**src/rtl/seq_divider_restoring_pkg.sv**
```systemverilog
// Shared definitions for the sequential restoring divider.
// Holds the controller state encoding and the default operand width, which the
// neighbouring array multiplier also uses.
package seq_divider_restoring_pkg;

  // Default divisor/remainder width. Dividend and quotient are twice this wide.
  parameter int unsigned DefaultN = 4;

  typedef enum logic [1:0] {
    StIdle = 2'd0,
    StRun  = 2'd1,
    StDone = 2'd2
  } state_e;

endpackage

```
**src/rtl/seq_divider_restoring_div_step.sv**
```systemverilog
// One restoring-division iteration (combinational).
// Shifts the partial remainder left, brings in the next dividend bit, and
// subtracts the divisor when the result would not go negative.
//   p_i       : partial remainder before this step (N+1 bits, MSB always 0)
//   bit_i     : next dividend bit, MSB first
//   divisor_i : divisor
//   p_o       : partial remainder after this step
//   q_bit_o   : quotient bit produced by this step
module seq_divider_restoring_div_step #(
  parameter int unsigned N = 4
) (
  input  logic [N:0]   p_i,
  input  logic         bit_i,
  input  logic [N-1:0] divisor_i,
  output logic [N:0]   p_o,
  output logic         q_bit_o
);

  logic [N+1:0] p_shift;
  logic [N+1:0] diff;
  logic [N+1:0] p_next;

  always_comb begin
    p_shift = {p_i, bit_i};
    diff    = p_shift - {2'b00, divisor_i};
    q_bit_o = (p_shift >= {2'b00, divisor_i});
    p_next  = q_bit_o ? diff : p_shift;
    // The result is always below the divisor, so the top bit is always zero.
    p_o     = (N+1)'(p_next);
  end

endmodule

```
**src/rtl/seq_divider_restoring.sv**
```systemverilog
// Sequential restoring divider: 2N-bit unsigned dividend / N-bit divisor gives
// a 2N-bit quotient and an N-bit remainder, one quotient bit per clock.
// Ports:
//   clk_i          : clock, rising edge
//   rst_ni         : asynchronous active-low reset
//   in_valid_i     : operands valid
//   in_ready_o     : operands can be accepted (idle only)
//   dividend_i     : 2N-bit dividend, sampled on accept
//   divisor_i      : N-bit divisor, sampled on accept
//   out_valid_o    : result valid, held until consumed
//   out_ready_i    : consumer takes the result
//   quotient_o     : 2N-bit quotient
//   remainder_o    : N-bit remainder
//   div_by_zero_o  : result came from a zero divisor
module seq_divider_restoring
  import seq_divider_restoring_pkg::*;
#(
  parameter int unsigned N = DefaultN
) (
  input  logic           clk_i,
  input  logic           rst_ni,
  input  logic           in_valid_i,
  output logic           in_ready_o,
  input  logic [2*N-1:0] dividend_i,
  input  logic [N-1:0]   divisor_i,
  output logic           out_valid_o,
  input  logic           out_ready_i,
  output logic [2*N-1:0] quotient_o,
  output logic [N-1:0]   remainder_o,
  output logic           div_by_zero_o
);

  localparam int unsigned CntW = $clog2(2 * N);
  localparam logic [CntW-1:0] CntLast = CntW'(2 * N - 1);

  state_e          state_q, state_d;
  logic [CntW-1:0] cnt_q, cnt_d;
  logic [2*N-1:0]  dvd_q, dvd_d;       // dividend, shifted out MSB first
  logic [N-1:0]    dvs_q, dvs_d;
  logic [N:0]      p_q, p_d;           // partial remainder
  logic [2*N-1:0]  quo_q, quo_d;       // working quotient
  logic [2*N-1:0]  quotient_q, quotient_d;
  logic [N-1:0]    remainder_q, remainder_d;
  logic            dbz_q, dbz_d;

  logic [N:0]      step_p;
  logic            step_q;

  seq_divider_restoring_div_step #(
    .N (N)
  ) u_div_step (
    .p_i       (p_q),
    .bit_i     (dvd_q[2*N-1]),
    .divisor_i (dvs_q),
    .p_o       (step_p),
    .q_bit_o   (step_q)
  );

  always_comb begin
    state_d     = state_q;
    cnt_d       = cnt_q;
    dvd_d       = dvd_q;
    dvs_d       = dvs_q;
    p_d         = p_q;
    quo_d       = quo_q;
    quotient_d  = quotient_q;
    remainder_d = remainder_q;
    dbz_d       = dbz_q;

    unique case (state_q)
      StIdle: begin
        if (in_valid_i) begin
          dvd_d   = dividend_i;
          dvs_d   = divisor_i;
          p_d     = '0;
          quo_d   = '0;
          cnt_d   = '0;
          dbz_d   = 1'b0;
          state_d = StRun;
        end
      end
      StRun: begin
        // A zero divisor spends exactly one RUN cycle, so its result appears
        // one edge after accept instead of 2N.
        if (dvs_q == '0) begin
          quotient_d  = '1;
          remainder_d = dvd_q[N-1:0];
          dbz_d       = 1'b1;
          state_d     = StDone;
        end else begin
          p_d   = step_p;
          quo_d = {quo_q[2*N-2:0], step_q};
          dvd_d = dvd_q << 1;
          cnt_d = cnt_q + CntW'(1);
          if (cnt_q == CntLast) begin
            quotient_d  = {quo_q[2*N-2:0], step_q};
            remainder_d = step_p[N-1:0];
            state_d     = StDone;
          end
        end
      end
      StDone: begin
        if (out_ready_i) begin
          state_d = StIdle;
        end
      end
      default: begin
        state_d = StIdle;
      end
    endcase
  end

  always_ff @(posedge clk_i or negedge rst_ni) begin
    if (!rst_ni) begin
      state_q     <= StIdle;
      cnt_q       <= '0;
      dvd_q       <= '0;
      dvs_q       <= '0;
      p_q         <= '0;
      quo_q       <= '0;
      quotient_q  <= '0;
      remainder_q <= '0;
      dbz_q       <= 1'b0;
    end else begin
      state_q     <= state_d;
      cnt_q       <= cnt_d;
      dvd_q       <= dvd_d;
      dvs_q       <= dvs_d;
      p_q         <= p_d;
      quo_q       <= quo_d;
      quotient_q  <= quotient_d;
      remainder_q <= remainder_d;
      dbz_q       <= dbz_d;
    end
  end

  assign in_ready_o    = (state_q == StIdle);
  assign out_valid_o   = (state_q == StDone);
  assign quotient_o    = quotient_q;
  assign remainder_o   = remainder_q;
  assign div_by_zero_o = dbz_q;

endmodule
```
**config.mk**
```make
export PLATFORM = asap7
export DESIGN_NAME = seq_divider_restoring
export DESIGN_NICKNAME = d
export VERILOG_FILES = /design/src/rtl/seq_divider_restoring_pkg.sv /design/src/rtl/seq_divider_restoring_div_step.sv /design/src/rtl/seq_divider_restoring.sv
export SDC_FILE = /design/constraint.sdc
export NUM_CORES = 1
export LEC_CHECK = 0
export BUFFER_PORTS_ARGS = -buffer_cell BUFx2_ASAP7_75t_R
export CAP_MARGIN = 20
export CORE_ASPECT_RATIO = 0.75
export CORE_MARGIN = 1.5
export CORE_UTILIZATION = 29
export CORNER = WC
export DETAILED_ROUTE_END_ITERATION = 12
export HOLD_SLACK_MARGIN = 15.0
export REMOVE_ABC_BUFFERS = 1
export SYNTH_ARGS = -nofsm -noshare
export SYNTH_HDL_FRONTEND = slang
export SYNTH_SLANG_ARGS = --single-unit
```
**constraint.sdc**
```tcl
# times in ps, capacitances in fF
create_clock -name clk_i -period 490 [get_ports clk_i]
set_input_delay 98 -clock clk_i [delete_from_list [all_inputs] [get_ports clk_i]]
set_output_delay 98 -clock clk_i [all_outputs]
set_load 1 [all_outputs]
```
**asap7_excerpts/config.mk**
```make
# Excerpt of asap7/config.mk
# The design's config.mk overrides what is set with ?=.
export DONT_USE_CELLS          = *x1p*_ASAP7* *xp*_ASAP7*
export DONT_USE_CELLS          += SDF* ICG*
export IO_PLACER_H             ?= M4
export IO_PLACER_V             ?= M5
export MIN_ROUTING_LAYER       ?= M2
export MIN_CLK_ROUTING_LAYER   ?= M4
export MAX_ROUTING_LAYER       ?= M7
```
**asap7_excerpts/tech.lef**
```lef
# Excerpt of asap7/lef/asap7_tech_1x_201209.lef
LAYER M2
  TYPE ROUTING ;
  DIRECTION HORIZONTAL ;
  WIDTH 0.018 ;
  PITCH 0.045 0.036 ;
END M2
LAYER M3
  TYPE ROUTING ;
  DIRECTION VERTICAL ;
  PITCH 0.036 ;
  WIDTH 0.018 ;
END M3
LAYER M4
  TYPE ROUTING ;
  DIRECTION HORIZONTAL ;
  PITCH 0.048 ;
  WIDTH 0.024 ;
END M4
LAYER M5
  TYPE ROUTING ;
  DIRECTION VERTICAL ;
  PITCH 0.048 ;
  WIDTH 0.024 ;
END M5
LAYER M6
  TYPE ROUTING ;
  DIRECTION HORIZONTAL ;
  PITCH 0.064 ;
  WIDTH 0.032 ;
END M6
LAYER M7
  TYPE ROUTING ;
  DIRECTION VERTICAL ;
  PITCH 0.064 ;
  WIDTH 0.032 ;
  TYPE ROUTING ;
  DIRECTION VERTICAL ;
END M7
# Excerpt of asap7/lef/asap7sc7p5t_28_R_1x_220121a.lef
SITE asap7sc7p5t
  CLASS CORE ;
  SIZE 0.054 BY 0.270 ;
END asap7sc7p5t
```
**asap7_excerpts/setRC.tcl**
```tcl
# Excerpt of asap7/setRC.tcl
# Resistance in kohm and capacitance in fF, per um of wire. Final timing uses extracted values instead.
set_layer_rc -layer M2 -resistance 4.62311E-02 -capacitance 1.84542E-01
set_layer_rc -layer M3 -resistance 3.63251E-02 -capacitance 1.53955E-01
set_layer_rc -layer M4 -resistance 2.03083E-02 -capacitance 1.89434E-01
set_layer_rc -layer M5 -resistance 1.93005E-02 -capacitance 1.71593E-01
set_layer_rc -layer M6 -resistance 1.18619E-02 -capacitance 1.76146E-01
set_layer_rc -layer M7 -resistance 1.25311E-02 -capacitance 1.47030E-01
set_wire_rc -signal -resistance 3.23151E-02 -capacitance 1.73323E-01
set_wire_rc -clock -resistance 5.13971E-02 -capacitance 1.44549E-01
```
**asap7_excerpts/cells.lib**
```liberty
/* Parts of the Liberty data used for synthesis and timing (excerpt, values as in the source). It
   holds, for a selection of cell families, the type with the most total area after synthesis of run
   1. Some cells of the worst setup path after layout of run 1 are included. Delay tables are given
   for some arcs of that path, cut to the rows and columns near its slews and loads. Of an arc's
   conditions, only those that set its delay on the path are kept. All files have the units and
   conditions of the first. Other cells, attributes and tables are omitted. */
/* asap7/lib/NLDM/asap7sc7p5t_AO_RVT_SS_nldm_211120.lib.gz */
library (asap7sc7p5t_AO_RVT_SS_nldm_211120) {
  delay_model : table_lookup;
  capacitive_load_unit (1,ff);
  leakage_power_unit : "1pW";
  time_unit : "1ps";
  voltage_unit : "1V";
  nom_temperature : 100;
  nom_voltage : 0.63;
  operating_conditions (PVT_0P63V_100C) {
    process : 1;
    temperature : 100;
    voltage : 0.63;
  }
  lu_table_template (delay_template_7x7_x1) {
    variable_1 : input_net_transition;
    variable_2 : total_output_net_capacitance;
  }
  cell (AO21x1_ASAP7_75t_R) {
    area : 0.08748;
    leakage_power () {
      value : 1595.57;
    }
    pin (Y) {
      direction : output;
      function : "(A1 * A2) + (B)";
    }
    pin (A1) {
      direction : input;
      capacitance : 0.514506;
    }
    pin (A2) {
      direction : input;
      capacitance : 0.528252;
    }
    pin (B) {
      direction : input;
      capacitance : 0.529141;
    }
  }
  cell (AO221x1_ASAP7_75t_R) {
    area : 0.1458;
    pin (Y) {
      direction : output;
      function : "(A1 * A2) + (B1 * B2) + (C)";
      timing () {
        related_pin : "C";
        timing_sense : positive_unate;
        timing_type : combinational;
        when : "(A1 * !A2 * !B1 * !B2)";
        cell_rise (delay_template_7x7_x1) {
          index_1 ("20, 40");
          index_2 ("0.72, 1.44, 2.88");
          values ( \
            "30.7377, 35.8764, 45.4425", \
            "37.6827, 42.827, 52.3969" \
          );
        }
      }
    }
    pin (A1) {
      direction : input;
      capacitance : 0.437155;
    }
    pin (A2) {
      direction : input;
      capacitance : 0.404668;
    }
    pin (B1) {
      direction : input;
      capacitance : 0.483656;
    }
    pin (B2) {
      direction : input;
      capacitance : 0.451061;
    }
    pin (C) {
      direction : input;
      capacitance : 0.447895;
    }
  }
}
/* asap7/lib/NLDM/asap7sc7p5t_INVBUF_RVT_SS_nldm_220122.lib.gz */
library (asap7sc7p5t_INVBUF_RVT_SS_nldm_211120) {
  lu_table_template (delay_template_7x7_x1) {
    variable_1 : input_net_transition;
    variable_2 : total_output_net_capacitance;
  }
  cell (BUFx2_ASAP7_75t_R) {
    area : 0.0729;
    pin (Y) {
      direction : output;
      function : "A";
      timing () {
        related_pin : "A";
        timing_sense : positive_unate;
        timing_type : combinational;
        cell_rise (delay_template_7x7_x1) {
          index_1 ("40, 80");
          index_2 ("1.44, 2.88, 5.76, 11.52");
          values ( \
            "36.702, 41.9959, 51.6744, 70.2806", \
            "46.8935, 52.3365, 62.1418, 80.8792" \
          );
        }
      }
    }
    pin (A) {
      direction : input;
      capacitance : 0.5065;
    }
  }
  cell (INVx1_ASAP7_75t_R) {
    area : 0.04374;
    pin (Y) {
      direction : output;
      function : "!A";
      timing () {
        related_pin : "A";
        timing_sense : negative_unate;
        timing_type : combinational;
        cell_fall (delay_template_7x7_x1) {
          index_1 ("20, 40, 80");
          index_2 ("1.44, 2.88");
          values ( \
            "17.2632, 24.2587", \
            "23.5335, 31.9242", \
            "32.2549, 44.0278" \
          );
        }
      }
    }
    pin (A) {
      direction : input;
      capacitance : 0.578766;
    }
  }
}
/* asap7/lib/NLDM/asap7sc7p5t_OA_RVT_SS_nldm_211120.lib.gz */
library (asap7sc7p5t_OA_RVT_SS_nldm_211120) {
  cell (OAI21x1_ASAP7_75t_R) {
    area : 0.11664;
    leakage_power () {
      value : 1909.21;
    }
    pin (Y) {
      direction : output;
      function : "(!A1 * !A2) + (!B)";
    }
    pin (A1) {
      direction : input;
      capacitance : 1.02824;
    }
    pin (A2) {
      direction : input;
      capacitance : 0.874367;
    }
    pin (B) {
      direction : input;
      capacitance : 1.16756;
    }
  }
}
/* asap7/lib/NLDM/asap7sc7p5t_SEQ_RVT_SS_nldm_220123.lib */
library (asap7sc7p5t_SEQ_RVT_SS_nldm_220123) {
  cell (DFFASRHQNx1_ASAP7_75t_R) {
    area : 0.37908;
    leakage_power () {
      value : 4004.39;
    }
    pin (QN) {
      direction : output;
      function : "IQN";
    }
    pin (CLK) {
      direction : input;
      capacitance : 0.433982;
    }
    pin (D) {
      direction : input;
      capacitance : 0.527811;
    }
    pin (RESETN) {
      direction : input;
      capacitance : 0.704025;
    }
    pin (SETN) {
      direction : input;
      capacitance : 1.02641;
    }
    ff (IQN,IQNN) {
      clear : "!SETN";
      clocked_on : "CLK";
      next_state : "!D";
      preset : "!RESETN";
    }
  }
}
/* asap7/lib/NLDM/asap7sc7p5t_SIMPLE_RVT_SS_nldm_211120.lib.gz */
library (asap7sc7p5t_SIMPLE_RVT_SS_nldm_211120) {
  lu_table_template (delay_template_7x7_x1) {
    variable_1 : input_net_transition;
    variable_2 : total_output_net_capacitance;
  }
  cell (AND2x2_ASAP7_75t_R) {
    area : 0.08748;
    pin (Y) {
      direction : output;
      function : "(A * B)";
      timing () {
        related_pin : "B";
        timing_sense : positive_unate;
        timing_type : combinational;
        cell_fall (delay_template_7x7_x1) {
          index_1 ("20, 40");
          index_2 ("1.44, 2.88");
          values ( \
            "33.7086, 38.4094", \
            "40.9098, 45.5245" \
          );
        }
      }
    }
    pin (A) {
      direction : input;
      capacitance : 0.447496;
    }
    pin (B) {
      direction : input;
      capacitance : 0.490388;
    }
  }
  cell (NAND2x1_ASAP7_75t_R) {
    area : 0.08748;
    leakage_power () {
      value : 1019.9;
    }
    pin (Y) {
      direction : output;
      function : "(!A) + (!B)";
    }
    pin (A) {
      direction : input;
      capacitance : 0.924899;
    }
    pin (B) {
      direction : input;
      capacitance : 0.924444;
    }
  }
  cell (OR3x1_ASAP7_75t_R) {
    area : 0.08748;
    leakage_power () {
      value : 1201.74;
    }
    pin (Y) {
      direction : output;
      function : "(A) + (B) + (C)";
    }
    pin (A) {
      direction : input;
      capacitance : 0.549179;
    }
    pin (B) {
      direction : input;
      capacitance : 0.510903;
    }
    pin (C) {
      direction : input;
      capacitance : 0.511424;
    }
  }
}
```
**Cells and area after synthesis of run 1, for the excerpt's cell types**

Cells by type:

| cell | count | total area (µm²) |
|---|---|---|
| DFFASRHQNx1 | 42 | 15.921 |
| AO21x1 | 24 | 2.100 |
| NAND2x1 | 18 | 1.575 |
| OAI21x1 | 13 | 1.516 |
| OR3x1 | 14 | 1.225 |
| INVx1 | 27 | 1.181 |
| AND2x2 | 12 | 1.050 |
| BUFx2 | 8 | 0.583 |
| AO221x1 | 1 | 0.146 |
| types not in the excerpt (28) | 71 | 8.500 |
| total | 230 | 33.796 |

**Worst setup path after layout of run 1, arc by arc**

Extracted parasitics: loads include the wires, and delays are computed at the effective capacitance, not at the whole load.

- Kind: register to register
- Clock arrival at the launching flip-flop: 82.9 ps

Arcs:

| cell | timing arc | transitions | wire delay to the input (ps) | input slew (ps) | fanout | load capacitance (fF) | cell delay (ps) |
|---|---|---|---|---|---|---|---|
| DFFASRHQNx1 | CLK->QN | rise->rise | 0.0 | 37.2 | 2 | 1.17 | 92.0 |
| INVx1 | A->Y | rise->fall | 0.1 | 36.8 | 3 | 1.48 | 22.7 |
| AND2x2 | B->Y | fall->fall | 0.1 | 23.9 | 1 | 1.56 | 35.5 |
| FAx1 | CI->CON | fall->rise | 0.1 | 16.3 | 2 | 2.08 | 48.8 |
| AOI21x1 | B->Y | rise->fall | 0.1 | 95.8 | 3 | 2.67 | 43.0 |
| OAI21x1 | A1->Y | fall->rise | 0.3 | 46.6 | 6 | 4.49 | 51.7 |
| BUFx2 | A->Y | rise->rise | 0.4 | 79.7 | 5 | 3.51 | 54.3 |
| AND4x1 | B->Y | rise->rise | 0.3 | 33.3 | 1 | 0.53 | 46.1 |
| AO221x1 | C->Y | rise->rise | 0.0 | 20.0 | 1 | 0.56 | 29.6 |

- Arrival time: 508.0 ps
- Data required time: 547.2 ps
- Setup slack: 39.2 ps

==> results of run 1 <==
[stage by stage]
| step | util (%) | hold slack [ps] | setup slack [ps] |
|---|---|---|---|
| global route | 34.99 | 35.84 | 17.02 |
| detailed placement | 34.32 | 83.06 | 41.85 |
| finish | 34.99 | 38.23 | 39.23 |
| CTS | 34.99 | 38.37 | 38.50 |
| floorplan | - | 69.75 | 26.61 |
| global placement | 34.32 | 82.29 | 47.79 |
[cells in the final DEF, fill, tap and decap left out, drive strengths merged, types with 2 or more instances in the layout]
cell	instances
BUF	47
DFFASRHQN	42
TIEHI	42
INV	32
AO21	25
NAND2	19
OR3	14
OAI21	13
AND2	13
NOR2	12
OA211	10
AOI21	9
OA21	4
XNOR2	4
AND3	3
AO32	3
AO22	3
AND4	3
AOI22	2
OAI22	2
[power groups by stage]
stage	sequential, mW	clock, mW	combinational, mW
2_1_floorplan	0.164	0	0.236
3_3_place_gp	0.167	0	0.293
3_5_place_dp	0.168	0	0.295
4_1_cts	0.165	0.0456	0.295
5_1_grt	0.168	0.0487	0.311
6_report	0.165	0.0450	0.294
[metal layers]
| metal | GRT usage (%) | up-vias | routed length [um] |
|---|---|---|---|
| M4 | 1.826 | 19 | 51 |
| M3 | 7.721 | 96 | 288 |
| M1 | - | 870 | - |
| M7 | 0 | - | 0 |
| M5 | 0.9819 | 0 | 18 |
| M6 | 0 | 0 | 0 |
| M2 | 10.77 | 1314 | 300 |
[registers in the layout (all words and copies together) (netlist names)]
register and count:
dvd_q 8, cnt_q 3, quotient_o 8, quo_q 7
dvs_q 4, remainder_o 4, p_q 5, state_q 2
div_by_zero_o 1
[worst paths after layout]
path	to	cells past startpoint	startpoint
min in group clk_i	dvs_q[3]$_DFFE_PN0P_	2	divisor_i[3]
setup / recovery	p_q[3]$_DFFE_PN0P_	8	dvs_q[0]$_DFFE_PN0P_
hold reg to reg	dvd_q[5]$_DFFE_PN0P_	1	dvd_q[5]$_DFFE_PN0P_
max in group asynchronous	cnt_q[1]$_DFFE_PN0P_	2	rst_ni
hold / removal	quotient_o[7]$_DFFE_PN0P_	1	rst_ni
setup reg to reg	p_q[3]$_DFFE_PN0P_	8	dvs_q[0]$_DFFE_PN0P_
[logic make-up after synthesis]
family          Yosys count
compound gates           73
xor+xnor                  4
fa+ha+maj                 1
buf+inv                  44
flops                    42
other cells               1
simple gates             65
[worst register-to-register path, stage by stage, from the launching register on]
cell and delay [ps]:
DFFASRHQNx1_ASAP7_75t_R 92, INVx1_ASAP7_75t_R 23, AND2x2_ASAP7_75t_R 36, FAx1_ASAP7_75t_R 49
AOI21x1_ASAP7_75t_R 43, OAI21x1_ASAP7_75t_R 52, BUFx2_ASAP7_75t_R 55, AND4x1_ASAP7_75t_R 46
AO221x1_ASAP7_75t_R 30
[cell type report]
type                            instances  area [um2]  area share, %
Tap cell                               68       1.983          4.971
Multi-Input combinational cell        143       14.86          37.24
Inverter                               29       1.385          3.472
Tie cell                               42       1.837          4.605
Clock buffer                            5      0.5103          1.279
Timing Repair Buffer                   42       3.149          7.895
Sequential cell                        42       15.92          39.91
Clock inverter                          3      0.2479         0.6213
==> metrics.cfg, run 1 <==
[timing]
finalCritPeriodShare_pct = 91.99
rsz0062_at_grt = no
layout_min_cycle_time_ps = 450.8
final-setup-viol-count = 0
finalHoldViolCount = 0
setup-tns-final_ps = 0
max_slew_margin_pct = 41.50
timing_worst_slew_pin_value_ps = 187.2
finalClockSkew_ps = 5.761
max_slew_violation_count = 0
max_clock_freq_ghz = 2.218

[logic_synthesis]
synth_top_cell_area_share_pct = 47.11
syn_avg_cell_area_um2 = 0.1469
synth.lib_cells_used.distinct = 37
synth_compound_gate_area_share_pct = 23.68
synth_commonest_cells = DFFASRHQNx1_ASAP7_75t_R, INVx1_ASAP7_75t_R, AO21x1_ASAP7_75t_R
combinational_family_with_the_most_area_after_synthesis = compound AO/OA/AOI/OAI gates
synth.most_common_cell = DFFASRHQNx1_ASAP7_75t_R
synth-main-ff-cell = DFFASRHQNx1_ASAP7_75t_R
ys_ff_latch = 42
synth_async_sr_flop_share_pct = 100.0
gate_count_post_synth = 230
cell_accounting_for_the_most_synthesized_area = DFFASRHQNx1_ASAP7_75t_R
post_synth_main_area_contributors = DFFASRHQNx1_ASAP7_75t_R, AO21x1_ASAP7_75t_R, NAND2x1_ASAP7_75t_R
post_synth_xor_area_fraction_pct = 1.941
synth-simple-area-share_pct = 17.73
synth_warnings = 1
synth-seq-area-share_pct = 47.11
synth.cell_area_um2 = 33.80
area_share_of_fa_ha_maj_cells_after_synthesis_pct = 0.6040

[placed_design]
place_congestion = 0.5373
io_buffer_count = 30
place_area_um2 = 39.13
detailedPlacementHpwl_um = 504.7
placed_cells_incl_taps = 366

[layout]
final-instance-count-excl-fill = 374
final.fill_count = 557
final_area_um2 = 39.89
finish.net_count = 322
antenna_cells = 0
syn_to_final_growth_pct = 18.03
final_layout_size_suffix_gt1_share_pct = 29.08

[power_and_ir_drop]
switching_fraction_of_total_power_pct = 42.32
internal-power_mw = 0.2901
p_seq_share_pct = 32.7
total_power_mw = 0.5035
power_frac_comb_pct = 58.3
power.ir.vdd_worst_v = 0.002559
power_density_nw_per_um2 = 12620
clock_power_share_pct = 8.9
leakage_nw = 360.2
netSwitchingPower_mw = 0.2131

[clock_tree]
cts_sinks = 42
post_cts.resized_instances = 0
cts_setup_buffers = 0
clk-insertion-delay-late_ps = 85
htree_num_levels = 2
max_clock_buf_depth = 2
post_cts_hold_buffer_count = 0
cts.root.buffer_cell = BUFx4_ASAP7_75t_R
clk_pin_slew_worst_paths_ps = 38
cts_tree = done
cts_inserted_buffers = 5

[die]
num_rows = 34
fp.dieArea_um2 = 191.0
initial_utilization_pct = 29.64
fp.coreArea_um2 = 114.0
chipWidth_um = 15.47
io-pin-count = 31
fp.dieH_um = 12.35

[drt]
routed_vias = 2299
drt_drc_violations_left = 0
routedWlPerCell_um = 1.762
drtAntennaViolNets = 0
detailedRoute.firstIterationViolations = 100
detail_route.vias_per_cell = 6.147
drt_first_pass_iters = 2
detailed_route_wl_um = 659

[setup_path]
timing.critical_path.max_delay_family = compound AO/OA/AOI/OAI gates
worstPathArrival_ps = 508
crit_path_end_kind = flip-flop
critical_path.max_fanout = 6
critPathMaxStageDelay_ps = 92
regToRegSetupSlack_ps = 39
worst_ep_required_time_ps = 547
critPathKind = flip-flop to flip-flop
worstPathCellList = INVx1 > AND2x2 > FAx1 > AOI21x1 > OAI21x1 > BUFx2 > AND4x1 > AO221x1
critPathSlowestCell = DFFASRHQNx1_ASAP7_75t_R
worstSetupStartpointType = flip-flop
timing.critical_path.buf_inv = 2

[grt]
global_route_congestion_overflow_total = 0
global_route.usage.total_pct = 4.357
grt_pass1_vias = 2133
grt_start_max_net_pins = 28
grt_pass1_wl_mm = 1.061

[outcome]
status = finished, final reports clean

[worst_hold_path]
timing.hold.worst.class = input port to asynchronous set/reset pin

[flow_run]
timing.max_cap.violations = 0

Note: power is estimated with default switching activity, not from simulation.
==> inputs of run 2 (changes only) <==
SYNTH_HIERARCHICAL = 1   (was default)
SYNTH_MINIMUM_KEEP_SIZE = 0   (was default)
==> run 2 against run 1 <==
Net effect: the flow now finishes with violations (negative setup slack); clock skew is 0.17 ps lower; final cell count rose by 7.8%; first-iteration DRC count fell by 72%; sequential power hardly changed; area after synthesis increased by 2.7%; combinational power is 10% higher; critical path type unchanged.
==> metrics.cfg, run 2 <==
[logic_synthesis]
synth_warnings = 33  ; +32
cell_accounting_for_the_most_synthesized_area = DFFASRHQNx1_ASAP7_75t_R
synth-main-ff-cell = DFFASRHQNx1_ASAP7_75t_R
synth_commonest_cells = DFFASRHQNx1_ASAP7_75t_R, INVx1_ASAP7_75t_R, AO21x1_ASAP7_75t_R
synth-simple-area-share_pct = 18.15  ; +0.42 points
syn_avg_cell_area_um2 = 0.1388  ; -5.5%
synth_async_sr_flop_share_pct = 100.0  ; unchanged
area_share_of_fa_ha_maj_cells_after_synthesis_pct = 1.933  ; +1.3 points
synth-seq-area-share_pct = 45.88  ; -1.2 points
synth.cell_area_um2 = 34.70  ; +2.7%
synth_compound_gate_area_share_pct = 23.95  ; +0.27 points
post_synth_xor_area_fraction_pct = 0.4622  ; -1.5 points
combinational_family_with_the_most_area_after_synthesis = compound AO/OA/AOI/OAI gates
post_synth_main_area_contributors = DFFASRHQNx1_ASAP7_75t_R, AO21x1_ASAP7_75t_R, NAND2x1_ASAP7_75t_R
ys_ff_latch = 42  ; unchanged
gate_count_post_synth = 250  ; +8.7%
synth_top_cell_area_share_pct = 45.88  ; -1.2 points
synth.lib_cells_used.distinct = 34  ; -8.1%

[drt]
m4_wirelength_um = 62  ; +22%
drt_first_pass_iters = 4  ; +2
routedWlPerCell_um = 1.730  ; -1.8%
drtAntennaViolNets = 0  ; unchanged
detail_route.vias_per_cell = 6.062  ; -1.4%
dr.max_layer_used = M5
detailedRoute.firstIterationViolations = 28  ; -72%
routed_vias = 2443  ; +6.3%
drt_drc_violations_left = 0  ; unchanged
detailroute.wirelength.m3_um = 303  ; +5.2%
detail_route.wirelength.m2_um = 308  ; +2.7%
detailed_route_wl_um = 697  ; +5.8%

[timing]
setup-tns-final_ps = -54.25  ; -54.25 ps
max_slew_violation_count = 0  ; unchanged
final-setup-viol-count = 5  ; +5
rsz0062_at_grt = yes
max_clock_freq_ghz = 1.930  ; -13%
finalCritPeriodShare_pct = 105.7  ; +14 points
hold_ws_ps = 37.70  ; -0.5265 ps
timing_worst_slew_pin_value_ps = 184.7  ; -2.552 ps
layout_min_cycle_time_ps = 518.0  ; +67.27 ps
finalHoldViolCount = 0  ; unchanged
final_critical_path_setup_slack_ps = -28.04  ; -67.27 ps
finalClockSkew_ps = 5.589  ; -0.1719 ps
max_slew_margin_pct = 42.30  ; +0.80 points

[setup_path]
reg2reg_depth = 11  ; +3
crit_path_end_kind = flip-flop
worstSetupStartpointType = flip-flop
critical_path.max_fanout = 2  ; -4
critPathKind = flip-flop to flip-flop
worstPathArrival_ps = 566  ; +58 ps
worst_ep_required_time_ps = 538  ; -9 ps

[layout]
layout.cells.most_common = BUFx2_ASAP7_75t_R
final_layout_size_suffix_gt1_share_pct = 29.25  ; +0.17 points
final.fill_count = 590  ; +5.9%
finish.net_count = 352  ; +9.3%
final-seq-area_um2 = 15.92  ; unchanged
final_cell_mix = BUFx2_ASAP7_75t_R, INVx1_ASAP7_75t_R, DFFASRHQNx1_ASAP7_75t_R, TIEHIx1_ASAP7_75t_R, AO21x1_ASAP7_75t_R
syn_to_final_growth_pct = 20.59
fin_util_pct = 36.23  ; +1.2 points
antenna_cells = 0  ; unchanged
multiInputGateArea_um2 = 15.44  ; +3.9%
final_area_um2 = 41.84  ; +4.9%

[clock_tree]
cts_sinks = 42  ; unchanged
max_clock_buf_depth = 2  ; unchanged
clk_pin_slew_worst_paths_ps = 38  ; about the same
clk-insertion-delay-late_ps = 82  ; -3 ps
cts.root.buffer_cell = BUFx4_ASAP7_75t_R
cts_tree = done
htree_num_levels = 2  ; unchanged
cts_inserted_buffers = 5  ; unchanged
post_cts_hold_buffer_count = 0  ; unchanged

[power_and_ir_drop]
power_frac_comb_pct = 59.7  ; +1.4 points
internal-power_mw = 0.3217  ; +11%
clock_power_share_pct = 9.9  ; +1.0 points
p_seq_share_pct = 30.4  ; -2.3 points
power.ir.vdd_worst_v = 0.002368  ; -7.5%
total_power_mw = 0.5422  ; +7.7%
switching_fraction_of_total_power_pct = 40.61  ; -1.7 points
netSwitchingPower_mw = 0.2202  ; +3.3%
leakage_nw = 379.7  ; +5.4%
power_density_nw_per_um2 = 12960  ; +2.7%

[worst_hold_path]
timing.hold.worst.class = input port to asynchronous set/reset pin

[die]
initial_utilization_pct = 30.04  ; +0.40 points
chipWidth_um = 15.63  ; +1.1%
io-pin-count = 31  ; unchanged
fp.dieH_um = 12.47  ; +1.0%
fp.dieArea_um2 = 195.0  ; +2.1%
num_rows = 34  ; unchanged
fp.coreArea_um2 = 115.5  ; +1.3%

[flow_run]
timing.max_cap.violations = 0  ; unchanged

[grt]
grt_pass1_wl_mm = 1.114  ; +5.0%
global_route.usage.total_pct = 4.464  ; +0.11 points
grt_start_max_net_pins = 26  ; -7.1%
global_route_congestion_overflow_total = 0  ; unchanged
grt_pass1_vias = 2275  ; +6.7%

[placed_design]
place_congestion = 0.5203  ; -3.2%
detailedPlacementHpwl_um = 510.2  ; +1.1%
io_buffer_count = 30  ; unchanged
place_area_um2 = 40.56  ; +3.7%

[outcome]
status = finished, violations left
failed_checks = negative setup slack

run 2: cell count changes after synthesis, moves of 4 or more:
| cell | before | now |
|---|---|---|
| INVx1_ASAP7_75t_R | 27 | 42 |
| NAND2x1_ASAP7_75t_R | 18 | 24 |
| OR3x1_ASAP7_75t_R | 14 | 9 |
| NOR2x1_ASAP7_75t_R | 11 | 4 |
| AND4x1_ASAP7_75t_R | 1 | 5 |
| AND3x1_ASAP7_75t_R | 3 | 10 |
| OAI21x1_ASAP7_75t_R | 13 | 9 |
| AOI21x1_ASAP7_75t_R | 9 | 3 |
| OA211x2_ASAP7_75t_R | 10 | 2 |
| OA21x2_ASAP7_75t_R | 4 | 16 |
| AO21x1_ASAP7_75t_R | 24 | 33 |
| BUFx2_ASAP7_75t_R | 8 | 4 |
run 2: kinds of logic (layout without fill, tap and decap cells):
group	Yosys count	count (layout)
flip-flops	42	42
AND/OR/NAND/NOR	67	67
XOR/XNOR	1	1
other	1	42
adder cells (fa/ha/maj)	4	4
AO/OA/AOI/OAI	77	77
buffers and inverters	58	102
run 2: per-layer routing:
| layer | up-vias | track usage, % |
|---|---|---|
| M7 | - | 0 |
| M6 | 0 | 0 |
| M3 | 125 | 8.030 |
| M4 | 22 | 1.706 |
| M1 | 940 | - |
| M2 | 1356 | 10.93 |
| M5 | 0 | 1.185 |
run 2: what timing repair did:
action,4_1_cts,5_1_grt
setup buffers,2,1
gates resized for setup,0,3
cloned,0,0
pin swaps,0,4
setup endpoints to repair,5,9
run 2: metrics by stage:
stage	setup WS [ps]	std cells
2_1_floorplan	-22.42	279
3_3_place_gp	-6.487	392
3_5_place_dp	-16.59	392
4_1_cts	-21.74	402
5_1_grt	-47.31	403
6_report	-28.04	403
run 2: power by group through the flow:
stage / clock network [mW] / registers, mW / logic, mW
after floorplan: 0 / 0.168 / 0.252
after global placement: 0 / 0.167 / 0.315
after detailed placement: 0 / 0.167 / 0.317
after CTS: 0.0548 / 0.165 / 0.320
after global routing: 0.0577 / 0.168 / 0.341
final: 0.0538 / 0.165 / 0.324
run 2: path summary, 6_finish.rpt:
kind                                       from                          to  slack (ps)
hold reg to reg            quo_q[4]$_DFFE_PN0P_        quo_q[5]$_DFFE_PN0P_          85
setup / recovery           dvs_q[0]$_DFFE_PN0P_  remainder_o[3]$_DFFE_PN0P_         -28
max in group asynchronous                rst_ni        dvd_q[4]$_DFFE_PN0P_         315
min in group clk_i                  out_ready_i      state_q[1]$_DFFE_PN0P_          46
hold / removal                           rst_ni   quotient_o[2]$_DFFE_PN0P_          38
setup reg to reg           dvs_q[0]$_DFFE_PN0P_  remainder_o[3]$_DFFE_PN0P_         -28
run 2: cell type report:
cell class	instances	share of cell area, %
tie	42	4.390
tap	68	4.739
sequential	42	38.05
clock buffer	7	2.125
clock inverter	1	0.2091
multi-input combinational	149	36.90
inverter	46	4.948
timing repair buffer	48	8.641
run 2: worst max-delay path, cell delays in order, from the launching register on:
cell	delay, ps
DFFASRHQNx1_ASAP7_75t_R	97
INVx1_ASAP7_75t_R	25
INVx1_ASAP7_75t_R	21
NOR2x1_ASAP7_75t_R	28
FAx1_ASAP7_75t_R	47
FAx1_ASAP7_75t_R	61
XNOR2x2_ASAP7_75t_R	70
OR3x1_ASAP7_75t_R	45
INVx1_ASAP7_75t_R	13
OR4x1_ASAP7_75t_R	30
AOI22x1_ASAP7_75t_R	23
OAI22x1_ASAP7_75t_R	23
==> inputs of run 3 (changes only) <==
CORE_UTILIZATION = 53   (was 29)
PLACE_DENSITY = 0.78   (was default)
==> run 3 against run 2 <==
Net effect: the run still ends with negative setup slack unresolved; worst hold slack lost 15 ps; power shrank 1.4%; non-clock buffer count grew 10; sequential cell count is the same; global-route usage grew 2.3 points; critical path type unchanged; largest cell class unchanged; highest routed layer unchanged.
==> metrics.cfg, run 3 (synthesis gave the netlist of run 2 again) <==
[die]
fp.dieH_um = 10.01  ; -20%
fp.coreArea_um2 = 62.69  ; -46%
fp.dieArea_um2 = 123.5  ; -37%
chipWidth_um = 12.34  ; -21%
io-pin-count = 31  ; unchanged
num_rows = 25  ; -26%
initial_utilization_pct = 55.35  ; +25 points

[flow_run]
timing.max_cap.violations = 0  ; unchanged

[timing]
final-setup-viol-count = 9  ; +4
finalHoldViolCount = 0  ; unchanged
max_clock_freq_ghz = 1.910  ; -1.0%
rsz0062_at_grt = yes
max_slew_margin_pct = 45.13  ; +2.8 points
setup-tns-final_ps = -167.8  ; -113.5 ps
hold_ws_ps = 22.29  ; -15.41 ps
final_critical_path_setup_slack_ps = -33.47  ; -5.431 ps
timing_worst_slew_pin_value_ps = 175.6  ; -9.065 ps
finalCritPeriodShare_pct = 106.8  ; +1.1 points
layout_min_cycle_time_ps = 523.5  ; +5.431 ps
finalClockSkew_ps = 10.72  ; +5.127 ps
max_slew_violation_count = 0  ; unchanged

[setup_path]
critical_path.max_fanout = 2  ; unchanged
regToRegSetupSlack_ps = -33  ; -5 ps
critPathKind = flip-flop to flip-flop
worstSetupStartpointType = flip-flop
crit_end = remainder_o[3]$_DFFE_PN0P_
worstPathArrival_ps = 579  ; +13 ps
worst_ep_required_time_ps = 546  ; +8 ps
worst_r2r_endpoint = remainder_o[3]$_DFFE_PN0P_
crit_path_end_kind = flip-flop
reg2reg_depth = 11  ; unchanged
worst_r2r_startpoint = dvs_q[0]$_DFFE_PN0P_
worstSetupStartpoint = dvs_q[0]$_DFFE_PN0P_

[placed_design]
io_buffer_count = 30  ; unchanged
place_congestion = 0.5437  ; +4.5%
dpl_worst_slack_ps = -18.84  ; -2.249 ps
detailedPlacementHpwl_um = 466  ; -8.7%
place_area_um2 = 39.80  ; -1.9%

[clock_tree]
htree_num_levels = 2  ; unchanged
cts.root.buffer_cell = BUFx2_ASAP7_75t_R
cts_sinks = 42  ; unchanged
clk_pin_slew_worst_paths_ps = 71  ; +32 ps
max_clock_buf_depth = 2  ; unchanged
clk-insertion-delay-late_ps = 86  ; +4 ps
cts_tree = done
cts_inserted_buffers = 5  ; unchanged

[drt]
detailedRoute.firstIterationViolations = 65  ; +130%
routedWlPerCell_um = 1.673  ; -3.2%
drtAntennaViolNets = 0  ; unchanged
detailed_route_wl_um = 661  ; -5.2%
drt_first_pass_iters = 4  ; unchanged
routed_vias = 2527  ; +3.4%
detail_route.vias_per_cell = 6.397  ; +5.5%
drt_drc_violations_left = 0  ; unchanged

[layout]
final_cell_mix = BUFx2_ASAP7_75t_R, INVx1_ASAP7_75t_R, DFFASRHQNx1_ASAP7_75t_R, TIEHIx1_ASAP7_75t_R, AO21x1_ASAP7_75t_R
final_area_um2 = 41.64  ; -0.49%
layout.cells.most_common = BUFx2_ASAP7_75t_R
finish.net_count = 362  ; +2.8%
final_layout_size_suffix_gt1_share_pct = 31.30  ; +2.1 points
syn_to_final_growth_pct = 20.00
antenna_cells = 0  ; unchanged
fin_util_pct = 66.42  ; +30 points

[power_and_ir_drop]
leakage_nw = 380.4  ; +0.20%
power_density_nw_per_um2 = 12840  ; -0.94%
power.ir.vdd_worst_v = 0.004119  ; +74%

[outcome]
status = finished, violations left
failed_checks = negative setup slack

[grt]
global_route.usage.total_pct = 6.808  ; +2.3 points
grt_pass1_vias = 2280  ; +0.22%
grt_pass1_wl_mm = 1.094  ; -1.8%
grt_start_max_net_pins = 31  ; +19%
global_route_congestion_overflow_total = 0  ; unchanged

[worst_hold_path]
timing.hold.worst.class = input port to asynchronous set/reset pin

run 3: routing by layer:
metal	wire, um	part of all wire [%]	track usage, %	vias to the layer above
M6	0	0	0	0
M1	-	-	-	960
M3	307	46	12.71	174
M4	78	12	2.182	24
M7	0	0	0	-
M5	14	2.1	1.318	0
M2	259	39	16.93	1369
run 3: where the power goes:
part | switching [mW] | total, mW | internal (mW) | leakage (nW)
Combinational | 0.167 | 0.328 | 0.161 | 267
Sequential | 0.0282 | 0.165 | 0.137 | 103
Clock | 0.0298 | 0.0416 | 0.0117 | 10.0
run 3: final cells by class:
class,count,area (um2)
clock inverters,3,0.3062
well taps,50,1.458
fillers,356,21.05
inverters,46,2.070
multi-input cells,149,15.44
flip-flops and latches,42,15.92
tie cells,42,1.837
repair buffers,58,4.243
clock buffers,5,0.3645
run 3: worst min path at each step:
stage | end | slack (ps) | cells after the start
after floorplan | cnt_q[0]$_DFFE_PN0P_ | 70 | 0
after global placement | remainder_o[1]$_DFFE_PN0P_ | 83 | 1
after detailed placement | remainder_o[0]$_DFFE_PN0P_ | 83 | 1
after CTS | quotient_o[4]$_DFFE_PN0P_ | 23 | 2
after global routing | quotient_o[4]$_DFFE_PN0P_ | 19 | 2
final | quotient_o[4]$_DFFE_PN0P_ | 22 | 2
run 3: critical path, stage by stage (launching register included):
cell	delay [ps]
DFFASRHQNx1_ASAP7_75t_R	107
INVx1_ASAP7_75t_R	25
INVx1_ASAP7_75t_R	21
NOR2x1_ASAP7_75t_R	29
FAx1_ASAP7_75t_R	48
FAx1_ASAP7_75t_R	58
XNOR2x2_ASAP7_75t_R	70
OR3x1_ASAP7_75t_R	45
INVx1_ASAP7_75t_R	14
OR4x1_ASAP7_75t_R	31
AOI22x1_ASAP7_75t_R	21
OAI22x1_ASAP7_75t_R	23
run 3: through the flow:
step                power [mW]  cells
global route            0.5568    395
floorplan               0.4196    279
CTS                     0.5318    392
finish                  0.5345    395
detailed placement      0.4789    371
global placement        0.4761    371
run 3: what timing repair did:
action | in CTS | in global routing
endpoints found under the setup margin | 8 | 11
hold endpoints to repair | 12 | 0
hold buffers | 1 | 0
pin swaps | 0 | 7
resized for setup | 0 | 0
setup buffers | 12 | 3
